File: src/rtl/arb_mux_n.sv
// arb_mux_n: one FIFO per input channel, merged onto a single registered output
// by a round-robin (MODE 0) or fixed-priority (MODE 1, lowest index wins) arbiter.
module arb_mux_n #(
  parameter int NUM_CH = 4,
  parameter int WIDTH  = 64,
  parameter int DEPTH  = 8,
  parameter int MODE   = 0
) (
  input  logic                      CLK,
  input  logic                      Reset,
  input  logic [NUM_CH-1:0]         i_DataValid,
  input  logic [NUM_CH*WIDTH-1:0]   i_DataIn,
  output logic [NUM_CH-1:0]         o_DataGrant,
  input  logic                      i_DataGrant,
  output logic                      o_DataValid,
  output logic [WIDTH-1:0]          o_DataOut,
  output logic [$clog2(NUM_CH)-1:0] o_ChId,
  output logic [NUM_CH-1:0]         o_Overflow
);

  localparam int CHW = $clog2(NUM_CH);
  localparam int PW  = $clog2(DEPTH);
  localparam int CW  = $clog2(DEPTH + 1);
  localparam int SW  = CHW + 1;

  logic [WIDTH-1:0]  mem_q    [NUM_CH][DEPTH];
  logic [PW-1:0]     wr_ptr_q [NUM_CH];
  logic [PW-1:0]     wr_ptr_d [NUM_CH];
  logic [PW-1:0]     rd_ptr_q [NUM_CH];
  logic [PW-1:0]     rd_ptr_d [NUM_CH];
  logic [CW-1:0]     count_q  [NUM_CH];
  logic [CW-1:0]     count_d  [NUM_CH];
  logic [NUM_CH-1:0] ovf_q, ovf_d;
  logic [CHW-1:0]    rr_ptr_q, rr_ptr_d;
  logic              valid_q, valid_d;
  logic [WIDTH-1:0]  data_q, data_d;
  logic [CHW-1:0]    ch_q, ch_d;

  logic [NUM_CH-1:0] req, push, pop;
  logic              load, any_req;
  logic [CHW-1:0]    win_idx;

  // Grant depends only on the registered count, so a pop in the same cycle
  // cannot open a slot early.
  always_comb begin
    o_DataGrant = '0;
    req         = '0;
    push        = '0;
    for (int i = 0; i < NUM_CH; i++) begin
      o_DataGrant[i] = (count_q[i] != CW'(DEPTH));
      req[i]         = (count_q[i] != '0);
      push[i]        = i_DataValid[i] && o_DataGrant[i];
    end
  end

  always_comb begin
    logic [SW-1:0] cand;
    logic          found;
    cand    = '0;
    found   = 1'b0;
    win_idx = '0;
    any_req = |req;
    for (int k = 0; k < NUM_CH; k++) begin
      if (MODE == 0) begin
        cand = {1'b0, rr_ptr_q} + SW'(k);
        if (cand >= SW'(NUM_CH)) cand = cand - SW'(NUM_CH);
      end else begin
        cand = SW'(k);
      end
      if (!found && req[cand[CHW-1:0]]) begin
        found   = 1'b1;
        win_idx = cand[CHW-1:0];
      end
    end
  end

  // NOTE: combinational blocks use blocking '=' and assign every output a
  // default first, so no path can leave a value unassigned and infer a latch.
  always_comb begin
    load     = !valid_q || i_DataGrant;
    pop      = '0;
    valid_d  = valid_q;
    data_d   = data_q;
    ch_d     = ch_q;
    rr_ptr_d = rr_ptr_q;
    ovf_d    = ovf_q | (i_DataValid & ~o_DataGrant);
    if (load) begin
      valid_d = any_req;
      if (any_req) begin
        pop[win_idx] = 1'b1;
        data_d       = mem_q[win_idx][rd_ptr_q[win_idx]];
        ch_d         = win_idx;
        if (MODE == 0) begin
          rr_ptr_d = (win_idx == CHW'(NUM_CH - 1)) ? '0 : win_idx + CHW'(1);
        end
      end
    end
  end

  always_comb begin
    for (int i = 0; i < NUM_CH; i++) begin
      wr_ptr_d[i] = wr_ptr_q[i];
      rd_ptr_d[i] = rd_ptr_q[i];
      count_d[i]  = count_q[i];
      if (push[i]) wr_ptr_d[i] = wr_ptr_q[i] + PW'(1);
      if (pop[i])  rd_ptr_d[i] = rd_ptr_q[i] + PW'(1);
      case ({push[i], pop[i]})
        2'b10:   count_d[i] = count_q[i] + CW'(1);
        2'b01:   count_d[i] = count_q[i] - CW'(1);
        default: count_d[i] = count_q[i];
      endcase
    end
  end

  // NOTE: sequential state uses non-blocking '<=' so every flop samples the
  // pre-edge values regardless of statement order.
  always_ff @(posedge CLK) begin
    if (Reset) begin
      for (int i = 0; i < NUM_CH; i++) begin
        wr_ptr_q[i] <= '0;
        rd_ptr_q[i] <= '0;
        count_q[i]  <= '0;
      end
      ovf_q    <= '0;
      rr_ptr_q <= '0;
      valid_q  <= 1'b0;
      data_q   <= '0;
      ch_q     <= '0;
    end else begin
      wr_ptr_q <= wr_ptr_d;
      rd_ptr_q <= rd_ptr_d;
      count_q  <= count_d;
      ovf_q    <= ovf_d;
      rr_ptr_q <= rr_ptr_d;
      valid_q  <= valid_d;
      data_q   <= data_d;
      ch_q     <= ch_d;
    end
  end

  // NOTE: storage is deliberately not reset; zeroed counts and pointers make
  // any stale contents unreachable, and a reset-free array maps onto RAM.
  always_ff @(posedge CLK) begin
    for (int i = 0; i < NUM_CH; i++) begin
      if (!Reset && push[i]) mem_q[i][wr_ptr_q[i]] <= i_DataIn[i*WIDTH +: WIDTH];
    end
  end

  assign o_DataValid = valid_q;
  assign o_DataOut   = data_q;
  assign o_ChId      = ch_q;
  assign o_Overflow  = ovf_q;

endmodule

File: config.mk
export PLATFORM = ihp-sg13g2
export DESIGN_NAME = arb_mux_n
export DESIGN_NICKNAME = d
export VERILOG_FILES = /design/src/rtl/arb_mux_n.sv
export SDC_FILE = /design/constraint.sdc
export NUM_CORES = 2
export LEC_CHECK = 0
export BUFFER_PORTS_ARGS = -buffer_cell sg13g2_buf_2
export CORE_AREA = 24 24 663 666
export CTS_CLUSTER_SIZE = 8
export DETAILED_ROUTE_END_ITERATION = 10
export DIE_AREA = 0 0 687 690
export PLACE_DENSITY_LB_ADDON = 0.05
export SLEW_MARGIN = 20
export SYNTH_ARGS = -nofsm -noshare
export SYNTH_HDL_FRONTEND = slang
export SYNTH_SLANG_ARGS = --single-unit
File: constraint.sdc
create_clock -name CLK -period 5.3 [get_ports CLK]
set_clock_uncertainty 0.15 [all_clocks]
set_input_delay 1.59 -clock CLK [delete_from_list [all_inputs] [get_ports CLK]]
set_output_delay 1.59 -clock CLK [all_outputs]
set_load 0.03 [all_outputs]
==> results.cfg <==
[status]
run_status = finished, violations left
violated_checks = fanout limit

[flow_run]
max-cap-violations = 0

[layout]
nets = 10730
most_used_cells_in_the_layout_excluding_fill_and_tap_cells = mux2_1, dfrbpq_1, tiehi, buf_1, nand2_1
area_growth_syn_to_layout_pct = 18.30
final_design_area_no_fill_um2 = 216700
n_fill_cell = 21340
final_cell_utilization_of_the_core_pct = 53.09
drive_above_1_share_pct = 9.005
layout_commonest_cell = mux2_1
instances_no_fill = 10520

[clock_network]
cts.sinks = 2161
cts.reportedPaths.clkPinSlew_ns = 0.03
maximum_level_of_the_cts_h_tree = 6
cts_tree = built
cts_hold_buf = 0
post_cts_setup_repair_buffer_count = 0
clkLatencyLatePin_ns = 0.47
cts-buffers-inserted = 352
cts.repair.resized = 0
clock_path_buffers = 4
clockRootBuffer = buf_16

[yosys]
synth-xor-area-share_pct = 0.3012
post_synth_inst_count = 7634
yosysWarningCount = 1
synth-seq-cells = 2161
synth_cell_types = 36
synth_comb_area_leader = multiplexers
post_synthesis_mean_instance_area_um2 = 23.99
yosys-mux-area-fraction_pct = 25.49
synth_compound_gate_area_share_pct = 5.273
yosysTopAreaCellShare_pct = 57.81
synth_top_cells_by_area = dfrbpq_1, mux2_1, mux4_1, a22oi_1, nand2_1
yosysSeqAreaShare_pct = 57.81
synthSimpleGateAreaFrac_pct = 5.430
syn-cell-area_um2 = 183100
postSynth.topFlopCell = dfrbpq_1
synth_top_area_cell = dfrbpq_1

[sta]
fmaxAchievable_mhz = 211.6
finalWorstPathRequiredPeriod_ns = 4.725
max_fanout_violation_count = 2
finalSetupViolCount = 0
drv_slew = 0
worst_slack_ns = 0.5747
hold_slack_ns = 0.1301
slew_headroom_pct = 59.72
setup_tns_ns = 0
timing_worst_slew_pin_value_ns = 1.010
finalHoldViolCount = 0
rsz_0062_raised_after_global_routing = no
timing.final.crit_share_pct = 89.16

[global_route]
top_usage_layer = Metal2
grt_use_total_pct = 13.74
grt_pass1_vias = 71250
grt.metal3_usage_pct = 24.06
grt_use_metal4_pct = 0.4470
globalRoute.totalOverflow = 0
globalRoutemetal2Util_pct = 31.02
global_route_wire_length_before_repair_mm = 705.9
pin_count_of_the_biggest_net_entering_global_routing = 17
antenna_found_initial = 13

[placed_design]
numPortBuffers = 337
place_inst = 10120
global_placer_s_final_weighted_congestion = 0.4968
pre_cts_ws_ns = 0.6494
placement.cell_area_um2 = 198600
post-dp-hpwl_mm = 392.2

[floorplanning]
initial_utilization_pct = 44.88
ioPinCount = 338
nWellTaps = 0
die_y_um = 690
dieArea_um2 = 474000
fp.coreArea_um2 = 408100
die-width_um = 687
number_of_cell_rows = 169

[detailed_routing]
route.detailed.wl_per_inst_um = 49.45
metal2_length_mm = 254.7
detailedRoute.firstPassIterationCount = 5
routed_wl_mm = 520.1
routed-wl-metal3_mm = 250.2
remaining_number_of_nets_flagged_by_the_antenna_check_after_routing = 0
drc = 0
detail_route.vias_per_cell = 6.415
vias = 67470
drt_first_iter_violations = 3903
routed-wl-metal4_mm = 14.71

[power_and_ir_drop]
max-vdd-ir-drop_mv = 7.574
leakage_power_figure_nw = 13460
p_total_mw = 62.90
power_per_cell_area_nw_per_um2 = 290.3

[critical_path]
timing.critical_path.from_type = register
worst_path_largest_cell_delay_ns = 0.70
cp-end-kind = register
crit_top_cell = o21ai_1
worst-path-max-fanout = 8
timing_worst_setup_path_type = register to register
arr_time_crit_path_ns = 4.91
worstPathCellList = nor4_1 > o21ai_1 > o21ai_1 > buf_1 > nor2b_1 > buf_8 > buf_1 > buf_1 > a22oi_1 > nand4_1 > o21ai_1 > o21ai_1 > a22oi_1 > nand2_1
worst_ep_required_time_ns = 5.49
critPathSlowestCell = nor2b_1

[hold_path]
timing.hold.worst.class = register to register
-- cells by family after synthesis --
kind of cell,after synthesis
compound gates,885
xor+xnor,38
buf+inv,918
flops,2161
mux,2453
other cells,1
simple gates,1178
-- worst paths after layout --
path,end,depth (start not counted),from,slack (ns)
setup / recovery,o_DataOut[5],14,count_q[0],0.57
hold / removal,o_Overflow[1],2,o_Overflow[1],0.13
setup reg to reg,o_DataOut[5],14,count_q[0],0.57
hold reg to reg,o_Overflow[1],2,o_Overflow[1],0.13
-- cell usage after synthesis, types with 14 or more instances --
master    number
mux2_1      2344
dfrbpq_1    2161
nand2_1      552
buf_1        413
a22oi_1      371
nand3_1      267
buf_2        202
o21ai_1      172
a221oi_1     160
a21oi_1      155
buf_8        145
buf_4        110
mux4_1       109
nand4_1       95
nor2_1        93
inv_1         40
and2_1        35
a21o_1        27
nor3_1        26
xnor2_1       24
nand2b_1      17
nor2b_1       14
xor2_1        14
-- registers in the layout (all words and copies together) (netlist names) --
| register | count |
|---|---|
| count_q | 16 |
| mem_q | 2048 |
| o_ChId | 2 |
| o_DataOut | 64 |
| o_DataValid | 1 |
| o_Overflow | 4 |
| rd_ptr_q | 12 |
| rr_ptr_q | 2 |
| wr_ptr_q | 12 |
-- critical path, delay by kind of cell (launching register included) --
| kind | cells | cell delay [ns] |
|---|---|---|
| compound gates | 6 | 1.85 |
| buf+inv | 4 | 1.03 |
| flops | 1 | 0.24 |
| simple gates | 4 | 1.33 |
-- layout make-up --
type,instances,area [um^2],area share [%]
multi-input cells,4554,66850,30.85
inverters,40,217.7,0.1005
tie cells,2161,15680,7.239
clock buffers,398,18050,8.332
clock inverters,1,5.443,0.002512
flip-flops and latches,2161,105900,48.86
diodes,2,10.89,0.005024
repair buffers,1201,9983,4.607
-- per-layer routing --
layer	part of all wire (%)	vias up
Metal5	0.094	-
Metal1	-	32960
Metal3	48	1468
Metal4	2.8	33
Metal2	49	33010
-- report_power, final --
part / switching (mW) / internal [mW]
registers: 1.15 / 25.9
clock network: 5.42 / 10.9
logic: 11.7 / 7.80
total: 18.2 / 44.7
Power figures use the tool's default switching activity.
